**config.mk**
```make
export PLATFORM = ihp-sg13g2
export DESIGN_NAME = arb_mux_n
export DESIGN_NICKNAME = d
export VERILOG_FILES = /design/src/rtl/arb_mux_pkg.sv /design/src/rtl/rr_arbiter.sv /design/src/rtl/arb_mux_n.sv
export SDC_FILE = /design/constraint.sdc
export NUM_CORES = 1
export LEC_CHECK = 0
export ABC_AREA = 1
export BUFFER_PORTS_ARGS = -buffer_cell sg13g2_buf_2
export CAP_MARGIN = 20
export CORE_ASPECT_RATIO = 0.9
export CORE_MARGIN = 18
export CORE_UTILIZATION = 42
export CTS_CLUSTER_SIZE = 4
export DETAILED_ROUTE_END_ITERATION = 6
export GPL_ROUTABILITY_DRIVEN = 1
export PLACE_DENSITY_LB_ADDON = 0.25
export SYNTH_ARGS = -nofsm -noshare
export SYNTH_HDL_FRONTEND = slang
export SYNTH_SLANG_ARGS = --single-unit
```
**constraint.sdc**
```tcl
create_clock -name Clk -period 4.3 [get_ports Clk]
set_input_delay 0.43 -clock Clk [delete_from_list [all_inputs] [get_ports Clk]]
set_output_delay 0.43 -clock Clk [all_outputs]
set_load 0.01 [all_outputs]
```
**src/rtl/arb_mux_pkg.sv**
```systemverilog
// arb_mux_pkg: shared definitions for the arb_mux_n channel multiplexer.
//   MODE_DIRECT / MODE_RR : values of the Mode input
//   slot_state_t          : output slot state (ST_EMPTY / ST_FULL)
package arb_mux_pkg;

    localparam logic MODE_DIRECT = 1'b0;
    localparam logic MODE_RR     = 1'b1;

    typedef enum logic {
        ST_EMPTY = 1'b0,
        ST_FULL  = 1'b1
    } slot_state_t;

endpackage

```
**src/rtl/rr_arbiter.sv**
```systemverilog
// rr_arbiter: purely combinational rotate-priority search.
//   req   in  N      per-channel request
//   ptr   in  SEL_W  last granted channel; search starts at ptr+1 and wraps
//   gnt   out N      one-hot grant (all zero when nothing requests)
//   idx   out SEL_W  encoded index of the granted channel
//   found out 1      some channel was granted
module rr_arbiter #(
    parameter int unsigned N     = 16,
    parameter int unsigned SEL_W = (N > 1) ? $clog2(N) : 1
) (
    input  logic [N-1:0]     req,
    input  logic [SEL_W-1:0] ptr,
    output logic [N-1:0]     gnt,
    output logic [SEL_W-1:0] idx,
    output logic             found
);

    always_comb begin
        int unsigned j;
        gnt   = '0;
        idx   = '0;
        found = 1'b0;
        j     = 0;
        // Offset 1..N visits every channel once, ptr itself last.
        for (int unsigned off = 1; off <= N; off++) begin
            j = (32'(ptr) + off) % N;
            if (!found && req[j]) begin
                found  = 1'b1;
                gnt[j] = 1'b1;
                idx    = SEL_W'(j);
            end
        end
    end

endmodule

```
**src/rtl/arb_mux_n.sv**
```systemverilog
// arb_mux_n: registered N-to-1 data multiplexer with request/grant arbitration.
//   Clk    in  1               clock, rising edge
//   Rst    in  1               asynchronous active-high reset
//   Mode   in  1               0 = direct select, 1 = round-robin
//   Sel    in  SEL_W           channel index in direct mode
//   Req    in  CHANNELS        per-channel word valid
//   W      in  CHANNELS*WIDTH  flattened channel words, channel i at [i*WIDTH +: WIDTH]
//   Gnt    out CHANNELS        one-hot combinational grant
//   F      out WIDTH           registered output word
//   FSrc   out SEL_W           channel that produced F
//   FValid out 1               F/FSrc valid
//   FReady in  1               downstream accepts F when FValid & FReady
module arb_mux_n
    import arb_mux_pkg::*;
#(
    parameter int unsigned WIDTH    = 8,
    parameter int unsigned CHANNELS = 16,
    localparam int unsigned SEL_W   = $clog2(CHANNELS)
) (
    input  logic                      Clk,
    input  logic                      Rst,
    input  logic                      Mode,
    input  logic [SEL_W-1:0]          Sel,
    input  logic [CHANNELS-1:0]       Req,
    input  logic [CHANNELS*WIDTH-1:0] W,
    output logic [CHANNELS-1:0]       Gnt,
    output logic [WIDTH-1:0]          F,
    output logic [SEL_W-1:0]          FSrc,
    output logic                      FValid,
    input  logic                      FReady
);

    slot_state_t        state_q, state_d;
    logic [WIDTH-1:0]   f_q, f_d;
    logic [SEL_W-1:0]   fsrc_q, fsrc_d;
    logic [SEL_W-1:0]   ptr_q, ptr_d;

    logic [CHANNELS-1:0] rr_gnt;
    logic [SEL_W-1:0]    rr_idx;
    logic                rr_found;

    logic                slot_free;
    logic                sel_ok;
    logic                xfer;
    logic [SEL_W-1:0]    k;

    rr_arbiter #(
        .N     (CHANNELS),
        .SEL_W (SEL_W)
    ) u_rr (
        .req   (Req),
        .ptr   (ptr_q),
        .gnt   (rr_gnt),
        .idx   (rr_idx),
        .found (rr_found)
    );

    always_ff @(posedge Clk or posedge Rst) begin
        if (Rst) begin
            state_q <= ST_EMPTY;
            f_q     <= '0;
            fsrc_q  <= '0;
            ptr_q   <= SEL_W'(CHANNELS - 1);
        end else begin
            state_q <= state_d;
            f_q     <= f_d;
            fsrc_q  <= fsrc_d;
            ptr_q   <= ptr_d;
        end
    end

    always_comb begin
        state_d   = state_q;
        f_d       = f_q;
        fsrc_d    = fsrc_q;
        ptr_d     = ptr_q;
        Gnt       = '0;
        k         = '0;
        xfer      = 1'b0;

        slot_free = (state_q == ST_EMPTY) || FReady;
        // Sel can address beyond CHANNELS when CHANNELS is not a power of two.
        sel_ok    = 32'(Sel) < CHANNELS;

        if (!Rst && slot_free) begin
            if (Mode == MODE_DIRECT) begin
                if (sel_ok && Req[Sel]) begin
                    Gnt[Sel] = 1'b1;
                    xfer     = 1'b1;
                    k        = Sel;
                end
            end else if (rr_found) begin
                Gnt  = rr_gnt;
                xfer = 1'b1;
                k    = rr_idx;
            end
        end

        if (xfer) begin
            state_d = ST_FULL;
            f_d     = W[32'(k)*WIDTH +: WIDTH];
            fsrc_d  = k;
            ptr_d   = k;
        end else if (state_q == ST_FULL && FReady) begin
            // Word consumed, nothing new: F/FSrc keep their last value.
            state_d = ST_EMPTY;
        end
    end

    assign F      = f_q;
    assign FSrc   = fsrc_q;
    assign FValid = (state_q == ST_FULL);

endmodule
```
Word-level counts from Yosys, hierarchy flattened:

Cells that the tools add are included.

* input bits: 152
* flip-flop bits (word level): 17
* logic and storage cells: 253

* bitwise logic cells: 16
* shifts and indexed selects: 1
* mux-type cells: 130
* $lt $le $gt $ge: 34
* add/sub/neg operators: 16
* reductions and logical operators: 52

Operators with widths (count)
* 16-bit two-way mux: 20
* 16-bit bitwise OR: 15
* 128-bit by 8-bit variable part select with 8-bit output: 1
* 4-bit by 5-bit < comparator with 1-bit output (second input constant): 17
* 4-bit two-way mux: 20
* 1-bit binary-select mux with 4-bit select: 17
* 1-bit demux with 4-bit select: 17
* 4-bit by 1-bit greater-or-equal comparator with 1-bit output (second input constant): 17
* 1-bit two-way mux: 56
* 1-bit logical AND: 34
* 4-bit adder (second input constant): 8
* 4-bit by 3-bit adder with 4-bit output (second input constant): 4
* 1-bit logical NOT: 16
* 4-bit by 1-bit adder with 4-bit output (second input constant): 2
* 4-bit by 2-bit adder with 4-bit output (second input constant): 2
* 2-bit nonzero test: 1
* 1-bit logical OR: 1
* 1-bit inverter: 1

Depth between registers and ports, before layout:

Gate-level depths: netlist of run 1.

* word-level depth: 53
* depth in mapped cells: 35

Hierarchy:

Synthesis of run 1 repeated with hierarchy kept, for this count alone.

* cell total of the unflattened synthesis: 1345
* area total of the unflattened synthesis: 11749.9 um^2

Modules (own cells, without submodules)
* rr_arbiter: cells each 871, area an instance 6976.3 um^2, instances 1
* arb_mux_n: cells each 474, area an instance 4773.6 um^2, instances 1

Worst setup path after synthesis of run 1:

Ideal clock, no wire load.

* kind: register to output
* from: register ptr_q[0]
* to: output port Gnt[4]
* path slack: 1.339 ns
* buffers on the path: 4
* data arrival time: 2.531 ns
* data required time: 3.870 ns
* stages on the path, launching flop included: 24
* cell sequence: dfrbpq_1 -> buf_8 -> xnor2_1 -> buf_4 -> inv_1 -> nand2_1 -> nand3_1 -> nand3_1 -> nand2_1 -> buf_4 -> nor2_2 -> nand4_1 -> nor3_2 -> nand4_1 -> nor3_2 -> nand2_1 -> nor2_1 -> nand3_1 -> inv_1 -> buf_1 -> nand2_1 -> nand3_1 -> nand2_1 -> a21oi_1

* cells in the longest elaborated chain, start to end: 52

RTL lines
* from (decl): line arb_mux_n.sv:36 `logic [SEL_W-1:0] ptr_q, ptr_d;`
* from (signal assigned): line arb_mux_n.sv:63 `ptr_q <= SEL_W'(CHANNELS - 1);`
* from (signal assigned): line arb_mux_n.sv:68 `ptr_q <= ptr_d;`
* branches (longest 49 deep; another with 4-bit by 5-bit < comparator with 1-bit output)
* 16-bit two-way mux *: line arb_mux_n.sv:92 `end else if (rr_found) begin`
* 16-bit two-way mux *: line arb_mux_n.sv:86 `if (Mode == MODE_DIRECT) begin`
* 16-bit two-way mux *: line arb_mux_n.sv:85 `if (!Rst && slot_free) begin`
* to (decl): line arb_mux_n.sv:26 `output logic [CHANNELS-1:0] Gnt,`

Every way passes the cells marked *. The select of a mux whose other input is x is not followed.

Worst setup path in the final report of run 1:

* from: register ptr_q[2]
* to: register f_q[7] (netlist: F[7])

* cells in the longest elaborated chain, start to end: 53

RTL lines
* 4-bit by 1-bit adder with 4-bit output: line rr_arbiter.sv:26 `j = (32'(ptr) + off) % N;`
* 1-bit binary-select mux with 4-bit select: line rr_arbiter.sv:27 `if (!found && req[j]) begin`
* 1-bit two-way mux (not written as such): line rr_arbiter.sv:27
* 1-bit two-way mux: line rr_arbiter.sv:27
* 1-bit logical NOT: line rr_arbiter.sv:27
* 1-bit logical AND: line rr_arbiter.sv:27
* 1-bit two-way mux: line rr_arbiter.sv:27
* 1-bit logical NOT: line rr_arbiter.sv:27
* [... 37 more ...]
* 1-bit two-way mux: line rr_arbiter.sv:27
* 1-bit logical NOT: line rr_arbiter.sv:27
* 1-bit logical AND: line rr_arbiter.sv:27
* 4-bit two-way mux / 1-bit two-way mux (equally long branches): line rr_arbiter.sv:27
* 4-bit two-way mux: line arb_mux_n.sv:92
* 4-bit two-way mux: line arb_mux_n.sv:86
* 4-bit two-way mux: line arb_mux_n.sv:85
* 128-bit by 8-bit variable part select with 8-bit output: line arb_mux_n.sv:101 `f_d = W[32'(k)*WIDTH +: WIDTH];`
* to (signal assigned): line arb_mux_n.sv:61 `f_q <= '0;`
* to (signal assigned): line arb_mux_n.sv:66 `f_q <= f_d;`
* to (decl): line arb_mux_n.sv:34 `logic [WIDTH-1:0] f_q, f_d;`

Parallel ways exist; a longest one is shown, timed or not. The select of a mux whose other input is x is not followed.
A chain may end at the register's enable or synchronous reset.

==> run_results.csv, run 1 <==
group,metric,value,unit
logic_synthesis,syn_avg_cell_area,8.94,sq um
flow_run,cap_violations,0,
clocking,clkTransAtPathRegs,0.03,ns
timing,setup_viol,0,
cells_and_area,drive_above_1_share,0.142,
critical_path,cp.depth,26,
place,globalplace.congestion,0.567,
clocking,clock_path_buffers,2,
critical_path,r2r-start,"ptr_q[2]$_DFFE_PP1P_",
cells_and_area,final_common_cell,"nand2_1",
routing,firstDrtPassIters,5,
clocking,clock_latency,0.14,ns
critical_path,crit_buf_inv,6,
pwr,switching_share,0.604,
routing,vias,8654,
critical_path,cp.arrival,3.98,ns
timing,worst_pin_slew,0.538,ns
floorplan,taps,0,
floorplan,rows,39,
cells_and_area,layout_common_cells,"433 x nand2_1, 185 x buf_2, 168 x nand3_1",
critical_path,crit_required,4.32,ns
logic_synthesis,ys_warn_count,1,
clocking,root_buffer,"buf_8",
floorplan,start_util,0.434,
logic_synthesis,yosysSeqAreaShare,0.0773,
clocking,cts_tree,"done",
grt,overflow,0,
routing,avgRoutedWirePerCell,24.0,um
timing,finalHoldViolations,0,
cells_and_area,fin_nets,1592,
pwr,p_int,0.00134,W
critical_path,worstSetupPathType,"register to register",
floorplan,pin_count,181,
cells_and_area,fillers,1623,
critical_path,path_max_fanout,8,
floorplan,die_width,205,um
place,io_buffer_count,180,
critical_path,end_kind,"register",
pwr,p_sw,0.00205,W
pwr,p_per_area,267,nW/um^2
clocking,cts_made_buffers,5,
grt,track_usage,0.115,
timing,timing.final.crit_share,0.920,
routing,drt-total-wl,34.6,mm
place,dp_hpwl,29.4,mm
critical_path,cpPeakStageDelay,0.35,ns
clocking,holdBufCountCts,0,
critical_path,cp-startpoint,"ptr_q[2]$_DFFE_PP1P_",
min_path,worstHoldStart,"FSrc[3]$_DFFE_PP0P_",
grt,grt_max_degree,9,
pwr,power_leakage,797,nW
timing,max-slew-margin-rel,0.785,
critical_path,crit_path_top_delay_cell,"xnor2_1",
pwr,finalPower,0.00338,W
status,status,"finished, final reports clean",
routing,drtIter0Drc,747,
logic_synthesis,netlist_instances,1205,
pwr,comb_power_share,0.855,
routing,drc,0,
timing,maxSlewViolCount,0,
min_path,hold_depth,2,
pwr,seqPwrFrac,0.104,
floorplan,die-area,38500,sq um
timing,rsz0062_at_grt,"no",
timing,tns,0,ns
timing,max_freq,253,MHz
logic_synthesis,ys_ff_latch,17,
critical_path,crit_family,"simple AND/OR/NAND/NOR gates",
routing,viasPerCell,6.01,
min_path,min_path_type,"register to register",
timing,finalClockSkew,0.00253,ns
clocking,cts.htree.levels,2,
logic_synthesis,syn_nets,1357,
grt,grt_pass1_vias,8548,
floorplan,die_h,188,um
cells_and_area,diodes,0,
grt,grt_first_pass_wirelength,53.5,mm
logic_synthesis,syn_area,10800,sq um
pwr,peakVddDrop,0.00824,V
critical_path,worstRegToRegCells,26,
pwr,clkPwrFrac,0.041,
logic_synthesis,ys_types,32,
timing,drv_fanout,0,
clocking,clock-sinks,17,
critical_path,cp_common_cell,"nand3_1",
logic_synthesis,synthFlopType,"dfrbpq_1",
critical_path,startpoint_type,"register",
floorplan,core_area,24800,sq um
timing,timing.final.crit_period,3.96,ns
grt,antenna_found_initial,0,
routing,detail-route-antenna-nets,0,
cells_and_area,area_delta_synth_final,17.6,%
## sequential cells by signal, summed over array words and instances (netlist names)
signal  count
F           8
FSrc        4
ptr_q       4
FValid      1
## through the flow
stage | utilization | hold WS [ns] | setup slack (ns) | cells | area [sq um]
final | 0.510 | 0.295 | 0.343 | 1441 | 12700
after detailed placement | 0.501 | 0.285 | 0.228 | 1423 | 12500
after global placement | 0.501 | 0.283 | 0.403 | 1423 | 12500
after CTS | 0.507 | 0.294 | 0.219 | 1431 | 12600
after global routing | 0.510 | 0.321 | 0.0276 | 1441 | 12700
after floorplan | - | 0.295 | 1.34 | 1205 | 10800
## layer usage
| layer | global-route usage | wire [um] |
|---|---|---|
| Metal2 | 0.267 | 16400 |
| Metal3 | 0.200 | 16500 |
| Metal4 | 0.00137 | 1610 |
| Metal5 | 0 | 33 |
## synthesized netlist by cell type, types with 2 or more instances
cell	n	area (sq um)
or2_1	3	27.2
and2_1	4	36.3
o21ai_1	17	154
nand2b_1	15	136
nand3b_1	29	368
buf_1	56	406
nor2b_1	20	181
buf_4	8	116
buf_2	9	81.6
a221oi_1	33	479
a22oi_1	7	75.9
inv_1	87	474
nand4_1	23	250
a21o_1	6	76.2
nor2_1	159	1150
inv_2	2	14.5
and3_1	3	38.1
nor3_1	24	218
buf_8	10	236
nand2_2	3	32.7
nand2_1	433	3140
mux2_1	2	36.3
nor2_2	3	32.7
xnor2_1	7	102
nor4_1	2	21.8
a21oi_1	50	454
nor3_2	2	32.7
nand3_1	168	1520
dfrbpq_1	17	833
## layout make-up
| type | count | area, sq um | area share |
|---|---|---|---|
| Clock buffer | 5 | 118 | 0.00931 |
| Clock inverter | 3 | 16.3 | 0.00129 |
| Inverter | 91 | 517 | 0.0408 |
| Multi-Input combinational cell | 1014 | 8590 | 0.678 |
| Sequential cell | 17 | 833 | 0.0657 |
| Timing Repair Buffer | 311 | 2590 | 0.205 |
## power groups by stage
stage | clock network, W | registers, W | logic (W)
floorplan | 0 | 0.000349 | 0.00217
global placement | 0 | 0.000352 | 0.00278
detailed placement | 0 | 0.000353 | 0.00280
CTS | 0.000140 | 0.000352 | 0.00281
global route | 0.000151 | 0.000358 | 0.00320
finish | 0.000140 | 0.000351 | 0.00289
## worst register-to-register path: stages (launching register included)
cell and delay [ns]:
dfrbpq_1 0.27, inv_1 0.21, xnor2_1 0.36, nand3_1 0.22
nand3_1 0.11, nand2_1 0.15, nor2_2 0.12, nand4_1 0.21
nor3_2 0.17, nand4_1 0.12, buf_2 0.12, nor3_2 0.19
nand4_1 0.17, buf_2 0.13, inv_4 0.03, nand2_1 0.05
nand3_1 0.07, nand2_2 0.11, nand2_2 0.09, nand2_1 0.28
buf_2 0.19, buf_1 0.13, nor2_1 0.08, or2_1 0.09
nand3_1 0.08, nand2_1 0.05, nand3_1 0.06
## worst paths after layout
| path | slack, ns | endpoint |
|---|---|---|
| min in group asynchronous | 0.62 | FSrc[2]$_DFFE_PP0P_ |
| max | 0.34 | F[7]$_DFFE_PP0P_ |
| min | 0.29 | FSrc[3]$_DFFE_PP0P_ |
| min reg2reg | 0.29 | FSrc[3]$_DFFE_PP0P_ |
| max reg2reg | 0.34 | F[7]$_DFFE_PP0P_ |
| max in group asynchronous | 3.19 | F[1]$_DFFE_PP0P_ |
## cells by family after synthesis
kind of cell | share of synthesized area
AO/OA/AOI/OAI | 0.116
XOR/XNOR | 0.00943
buffers and inverters | 0.126
flip-flops | 0.0773
multiplexers | 0.00337
AND/OR/NAND/NOR | 0.668
## repair_timing
| item | CTS | global route |
|---|---|---|
| resized for setup | 0 | 3 |
| setup buffers | 0 | 10 |
| setup endpoints to repair | 0 | 20 |
Note: power is estimated with default switching activity, not from simulation.
==> run 2: changes to the inputs <==
Settings changed: SYNTH_HIERARCHICAL set to 1.
==> run 2 against run 1 <==
Against the previous run:
- synthesized area rose by 9.0%
- combinational power grew 15%
- register-to-register slack worse by 0.05 ns
- non-clock buffer count fell by 9
- first-iteration DRC count decreased by 18%
- sequential power decreased by 2%
- critical path type unchanged
==> run_results.csv, run 2 <==
group,metric,value,unit
critical_path,r2r-start,"ptr_q[0]$_DFFE_PP1P_",
logic_synthesis,synth_comb_area_leader,"simple AND/OR/NAND/NOR gates",
timing,tns,0,ns
critical_path,end_kind,"register",
cells_and_area,layout_common_cells,"407 x nand2_1, 282 x nor2_1, 186 x buf_2",
logic_synthesis,yosys.area.top_type,"nand2_1",
logic_synthesis,synth-xor-area-share,0.00494,
logic_synthesis,yosysSeqAreaShare,0.0709,
routing,drtIter0Drc,610,
grt,antenna_found_initial,0,
timing,timing.final.crit_share,0.932,
place,globalplace.congestion,0.646,
timing,whs,0.293,ns
grt,grt_pass1_vias,9071,
logic_synthesis,synth_compound_area_frac,0.114,
critical_path,path_max_fanout,8,
logic_synthesis,netlist_instances,1345,
pwr,p_int,0.00142,W
grt,grt_first_pass_wirelength,57.5,mm
critical_path,reg2reg_slack,0.29,ns
routing,wl_metal2,17.1,mm
logic_synthesis,syn_area,11800,sq um
min_path,worstHoldStart,"FSrc[0]$_DFFE_PP0P_",
floorplan,taps,0,
cells_and_area,finish.instance_area,13400,sq um
clocking,root_buffer,"buf_8",
critical_path,worstRegToRegCells,32,
min_path,min_path_type,"register to register",
logic_synthesis,synthTopCellsByCount,"408 x nand2_1, 282 x nor2_1, 151 x nand3_1, 90 x a21oi_1, 88 x inv_1",
critical_path,worstSetupPathType,"register to register",
critical_path,cp.arrival,4.02,ns
logic_synthesis,yosys.area.top_type_share,0.252,
cells_and_area,utilization,0.493,
clocking,cts_made_buffers,5,
floorplan,core_area,27200,sq um
clocking,cts.htree.levels,2,
cells_and_area,largest_reg_flops,8,
critical_path,cp_common_cell,"nand2_1",
logic_synthesis,syn_nets,1497,
timing,maxSlewViolCount,0,
routing,drc,0,
cells_and_area,fin_cells,1571,
timing,max_freq,250,MHz
critical_path,r2r_end,"F[1]$_DFFE_PP0P_",
logic_synthesis,ys_warn_count,4,
status,status,"finished, final reports clean",
logic_synthesis,synth_area_leaders,"nand2_1 25%, nor2_1 17%, nand3_1 12%, dfrbpq_1 7.1%, a21oi_1 6.9%",
pwr,p_per_area,284,nW/um^2
routing,vias,9314,
timing,setup_viol,0,
pwr,switching_share,0.626,
place,io_buffer_count,180,
pwr,clkPwrFrac,0.035,
floorplan,start_util,0.432,
place,placed_area,13200,sq um
timing,worst_pin_slew,0.416,ns
routing,wl_metal4,1.40,mm
place,dp.cells,1557,
clocking,clock-sinks,17,
pwr,power_leakage,889,nW
timing,timing.final.crit_period,4.01,ns
clocking,cts_tree,"done",
logic_synthesis,synthFlopType,"dfrbpq_1",
pwr,peakVddDrop,0.0108,V
critical_path,crit_required,4.32,ns
floorplan,rows,41,
logic_synthesis,yosys.area_share.simple,0.672,
routing,viasPerCell,5.93,
logic_synthesis,ys_types,31,
timing,max-slew-margin-rel,0.834,
logic_synthesis,muxShareOfSynthArea,0.00154,
cells_and_area,drive_above_1_share,0.149,
routing,drt-total-wl,37.3,mm
floorplan,die_h,195,um
cells_and_area,final_common_cell,"nand2_1",
floorplan,die-area,41300,sq um
clocking,clock_path_buffers,2,
flow_run,cap_violations,0,
floorplan,die_width,212,um
routing,firstDrtPassIters,5,
pwr,p_sw,0.00238,W
routing,detail-route-antenna-nets,0,
cells_and_area,area_delta_synth_final,14.2,%
pwr,seqPwrFrac,0.090,
routing,avgRoutedWirePerCell,23.7,um
critical_path,crit_path_top_delay_cell,"nand4_1",
min_path,hold_depth,2,
clocking,holdBufCountCts,0,
critical_path,cpPeakStageDelay,0.23,ns
logic_synthesis,yosysMostFrequentCell,"nand2_1",
timing,drv_fanout,0,
timing,finalClockSkew,0.000864,ns
critical_path,startpoint_type,"register",
logic_synthesis,syn_avg_cell_area,8.74,sq um
grt,grt_max_degree,9,
grt,track_usage,0.116,
clocking,clock_latency,0.14,ns
grt,overflow,0,
place,dp_hpwl,32.1,mm
clocking,clkTransAtPathRegs,0.02,ns
min_path,holdPathEnd,"FSrc[0]$_DFFE_PP0P_",
pwr,comb_power_share,0.875,
floorplan,pin_count,181,
timing,finalHoldViolations,0,
cells_and_area,fin_nets,1722,
logic_synthesis,ys_ff_latch,17,
routing,metal3_length,18.5,mm
cells_and_area,diodes,0,
## run 2: how the worst max path moves through the flow
stage / start / to / depth (start not counted)
2_1_floorplan: ptr_q[1]$_DFFE_PP1P_ / F[0]$_DFFE_PP0P_ / 32
3_3_place_gp: ptr_q[1]$_DFFE_PP1P_ / F[2]$_DFFE_PP0P_ / 30
3_5_place_dp: ptr_q[1]$_DFFE_PP1P_ / F[2]$_DFFE_PP0P_ / 30
4_1_cts: ptr_q[1]$_DFFE_PP1P_ / F[2]$_DFFE_PP0P_ / 30
5_1_grt: ptr_q[0]$_DFFE_PP1P_ / F[2]$_DFFE_PP0P_ / 31
6_report: ptr_q[0]$_DFFE_PP1P_ / F[1]$_DFFE_PP0P_ / 32
## run 2: cell type report
cell class / instances / area [sq um]
fillers: 1867 / 13800
multi-input cells: 1142 / 9320
repair buffers: 302 / 2530
flip-flops and latches: 17 / 833
inverters: 102 / 606
clock buffers: 5 / 118
clock inverters: 3 / 16.3
## run 2: what timing repair did
action	CTS	global route
setup buffers	0	6
endpoints found under the setup margin	0	17
hold endpoints to repair	0	0
gates resized for setup	0	7
## run 2: logic make-up after synthesis
family | after synthesis
AOI/OAI and AO/OA | 145
xor gates and xnor gates | 4
buffers and inverters | 186
DFF | 17
muxes | 1
and+or+nand+nor | 992
## run 2: power groups by stage
| stage | clock [W] | combinational [W] | sequential [W] |
|---|---|---|---|
| after floorplan | 0 | 0.00243 | 0.000351 |
| after global placement | 0 | 0.00319 | 0.000342 |
| after detailed placement | 0 | 0.00321 | 0.000345 |
| after CTS | 0.000134 | 0.00322 | 0.000344 |
| after global routing | 0.000140 | 0.00368 | 0.000351 |
| final | 0.000133 | 0.00333 | 0.000343 |
## run 2: per-stage QoR
step / worst slack [ns] / power [W]
finish: 0.294 / 0.00381
global placement: 0.468 / 0.00353
CTS: 0.274 / 0.00369
floorplan: 1.17 / 0.00278
global route: -0.00971 / 0.00417
detailed placement: 0.296 / 0.00355
## run 2: per-layer routing
layer,GRT usage,part of all wire,vias to the layer above
Metal2,0.259,0.46,4278
Metal5,0.00236,0.0059,-
Metal3,0.207,0.50,309
Metal1,-,-,4715
Metal4,0.000211,0.037,12
## run 2: worst max-delay path, delay by kind of cell (launching register included)
kind                   cells  cell delay (ns)
AND/OR/NAND/NOR           22             2.50
buffers and inverters      7             0.97
AO/OA/AOI/OAI              3             0.22
flip-flops                 1             0.17
==> run 3: changes to the inputs <==
Settings changed: CORE_UTILIZATION 42 to 40.
Clock period 4.3 ns to 4.7 ns, I/O delays scaled along.
==> run 3 against run 2 <==
Against the previous run:
- sequential power decreased by 8.7%
- via count shrank 0.34%
- global-route usage decreased by 0.29 points
- count of clock-buffer cells in the layout unchanged
- critical path depth fell by 8
- sequential share of layout area about the same
- total power is 9.2% lower
- setup slack better by 0.14 ns
- cell area fell by 0.68%
- wire length grew 2.0%
- sequential cell count unchanged
- die area grew 4.1%
- critical path type is now register to output port
- largest cell class unchanged
==> run_results.csv, run 3 (synthesized netlist as in run 2, its figures left out) <==
group,metric,value,unit
routing,drt-total-wl,38.0,mm
clocking,cts_resized,0,
routing,drtIter0Drc,659,
timing,max_freq,234,MHz
clocking,root_buffer,"buf_8",
critical_path,cp.arrival,3.80,ns
pwr,p_int,0.00128,W
clocking,clkTransAtPathRegs,0.02,ns
timing,finalClockSkew,0.00118,ns
routing,metal3_length,18.7,mm
timing,finalHoldViolations,0,
clocking,clock_latency,0.14,ns
routing,firstDrtPassIters,4,
routing,wl_metal2,17.6,mm
floorplan,taps,0,
flow_run,cap_violations,0,
critical_path,crit_required,4.23,ns
pwr,switching_share,0.628,
cells_and_area,diodes,0,
timing,tns,0,ns
critical_path,startpoint_type,"register",
timing,rsz0062_at_grt,"no",
place,dp.cells,1553,
cells_and_area,area_delta_synth_final,13.4,%
min_path,min_path_type,"register to register",
clocking,holdBufCountCts,0,
floorplan,pin_count,181,
floorplan,start_util,0.411,
pwr,p_per_area,259,nW/um^2
timing,drv_fanout,0,
routing,wl_metal4,1.68,mm
routing,viasPerCell,5.95,
pwr,peakVddDrop,0.00682,V
place,globalplace.congestion,0.631,
pwr,seqPwrFrac,0.090,
timing,setup_viol,0,
cells_and_area,final_common_cell,"nand2_1",
cells_and_area,finish.instance_area,13300,sq um
floorplan,die_h,199,um
timing,worst_pin_slew,0.434,ns
grt,grt_max_degree,9,
routing,highest-signal-layer,"Metal5",
place,io_buffer_count,180,
pwr,comb_power_share,0.874,
cells_and_area,drive_above_1_share,0.144,
routing,drc,0,
cells_and_area,fin_nets,1712,
pwr,p_sw,0.00217,W
critical_path,path_max_fanout,8,
timing,maxSlewViolCount,0,
clocking,clock_path_buffers,2,
clocking,cts_made_buffers,5,
clocking,cts_tree,"done",
floorplan,die-area,43000,sq um
floorplan,die_width,217,um
grt,grt_first_pass_wirelength,58.2,mm
floorplan,core_area,28600,sq um
floorplan,rows,42,
pwr,finalPower,0.00346,W
timing,timing.final.crit_share,0.908,
critical_path,worstSetupPathType,"register to output port",
place,dp_hpwl,32.6,mm
critical_path,end_kind,"output port",
place,placed_area,13200,sq um
pwr,power_leakage,975,nW
cells_and_area,layout_common_cells,"408 x nand2_1, 282 x nor2_1, 180 x buf_2",
routing,vias,9282,
clocking,cts.htree.levels,2,
grt,track_usage,0.113,
clocking,clock-sinks,17,
grt,overflow,0,
clocking,cts_setup_buffers,0,
grt,antenna_found_initial,0,
timing,max-slew-margin-rel,0.827,
cells_and_area,fin_cells,1561,
routing,avgRoutedWirePerCell,24.4,um
status,status,"finished, final reports clean",
grt,grt_pass1_vias,9115,
routing,detail-route-antenna-nets,0,
cells_and_area,utilization,0.466,
cells_and_area,largest_reg_flops,8,
timing,timing.final.crit_period,4.27,ns
pwr,clkPwrFrac,0.035,
==> run 3: changes by cell type in the layout (fill, tap and decap cells not counted) <==
cell,delta
buf_1,-4
buf_2,-6
inv_1,+2
inv_2,-2
nand2_1,+1
nand2_2,-1
==> run 3: critical path, stage by stage, from the launching register on <==
cell and delay, ns:
dfrbpq_1 0.18, inv_1 0.07, buf_1 0.18, buf_1 0.17, buf_1 0.15, nand2_1 0.07
nand3_1 0.08, nand2_1 0.07, nand2_1 0.08, nand3_1 0.07, nand2_1 0.25, nor2_2 0.17
nand4_1 0.24, nor3_2 0.17, nand3_1 0.18, nor3_2 0.14, nand3_1 0.19, nor3_2 0.21
buf_1 0.23, buf_1 0.21, nand3_1 0.13, nand3_1 0.10, nand2_1 0.11, a21oi_1 0.10
buf_2 0.10
==> run 3: layer usage <==
metal   track usage  vias to the layer above
Metal2        0.259                     4260
Metal4     0.000831                        8
Metal5            0                        -
Metal1            -                     4695
Metal3        0.200                      319
==> run 3: per-stage QoR <==
| stage | worst slack, ns | hold slack [ns] |
|---|---|---|
| floorplan | 1.56 | 0.291 |
| global placement | 0.883 | 0.280 |
| detailed placement | 0.711 | 0.285 |
| CTS | 0.603 | 0.292 |
| global route | 0.109 | 0.314 |
| finish | 0.432 | 0.289 |
==> run 3: final cells by class <==
type / count / area, sq um
clock inverter: 3 / 16.3
sequential: 17 / 833
multi-input combinational: 1142 / 9310
fill: 1978 / 15300
inverter: 102 / 602
clock buffer: 5 / 118
timing repair buffer: 292 / 2450
==> run 3: power groups by stage <==
stage	Combinational, W	Sequential [W]	Clock (W)
after detailed placement	0.00293	0.000314	0
after CTS	0.00294	0.000314	0.000123
after floorplan	0.00222	0.000321	0
after global routing	0.00333	0.000319	0.000129
final	0.00302	0.000313	0.000121
after global placement	0.00291	0.000313	0
==> run 3: path summary, 6_finish.rpt <==
| path | from | slack, ns | cells past startpoint | to |
|---|---|---|---|---|
| min in group asynchronous | Rst | 0.68 | 2 | F[6]$_DFFE_PP0P_ |
| worst max register to register | ptr_q[0]$_DFFE_PP1P_ | 0.54 | 32 | F[1]$_DFFE_PP0P_ |
| worst min register to register | FSrc[2]$_DFFE_PP0P_ | 0.29 | 2 | FSrc[2]$_DFFE_PP0P_ |
| max in group asynchronous | Rst | 3.78 | 3 | F[0]$_DFFE_PP0P_ |
| worst max-delay path | ptr_q[0]$_DFFE_PP1P_ | 0.43 | 24 | Gnt[3] |
| worst min-delay path | FSrc[2]$_DFFE_PP0P_ | 0.29 | 2 | FSrc[2]$_DFFE_PP0P_ |
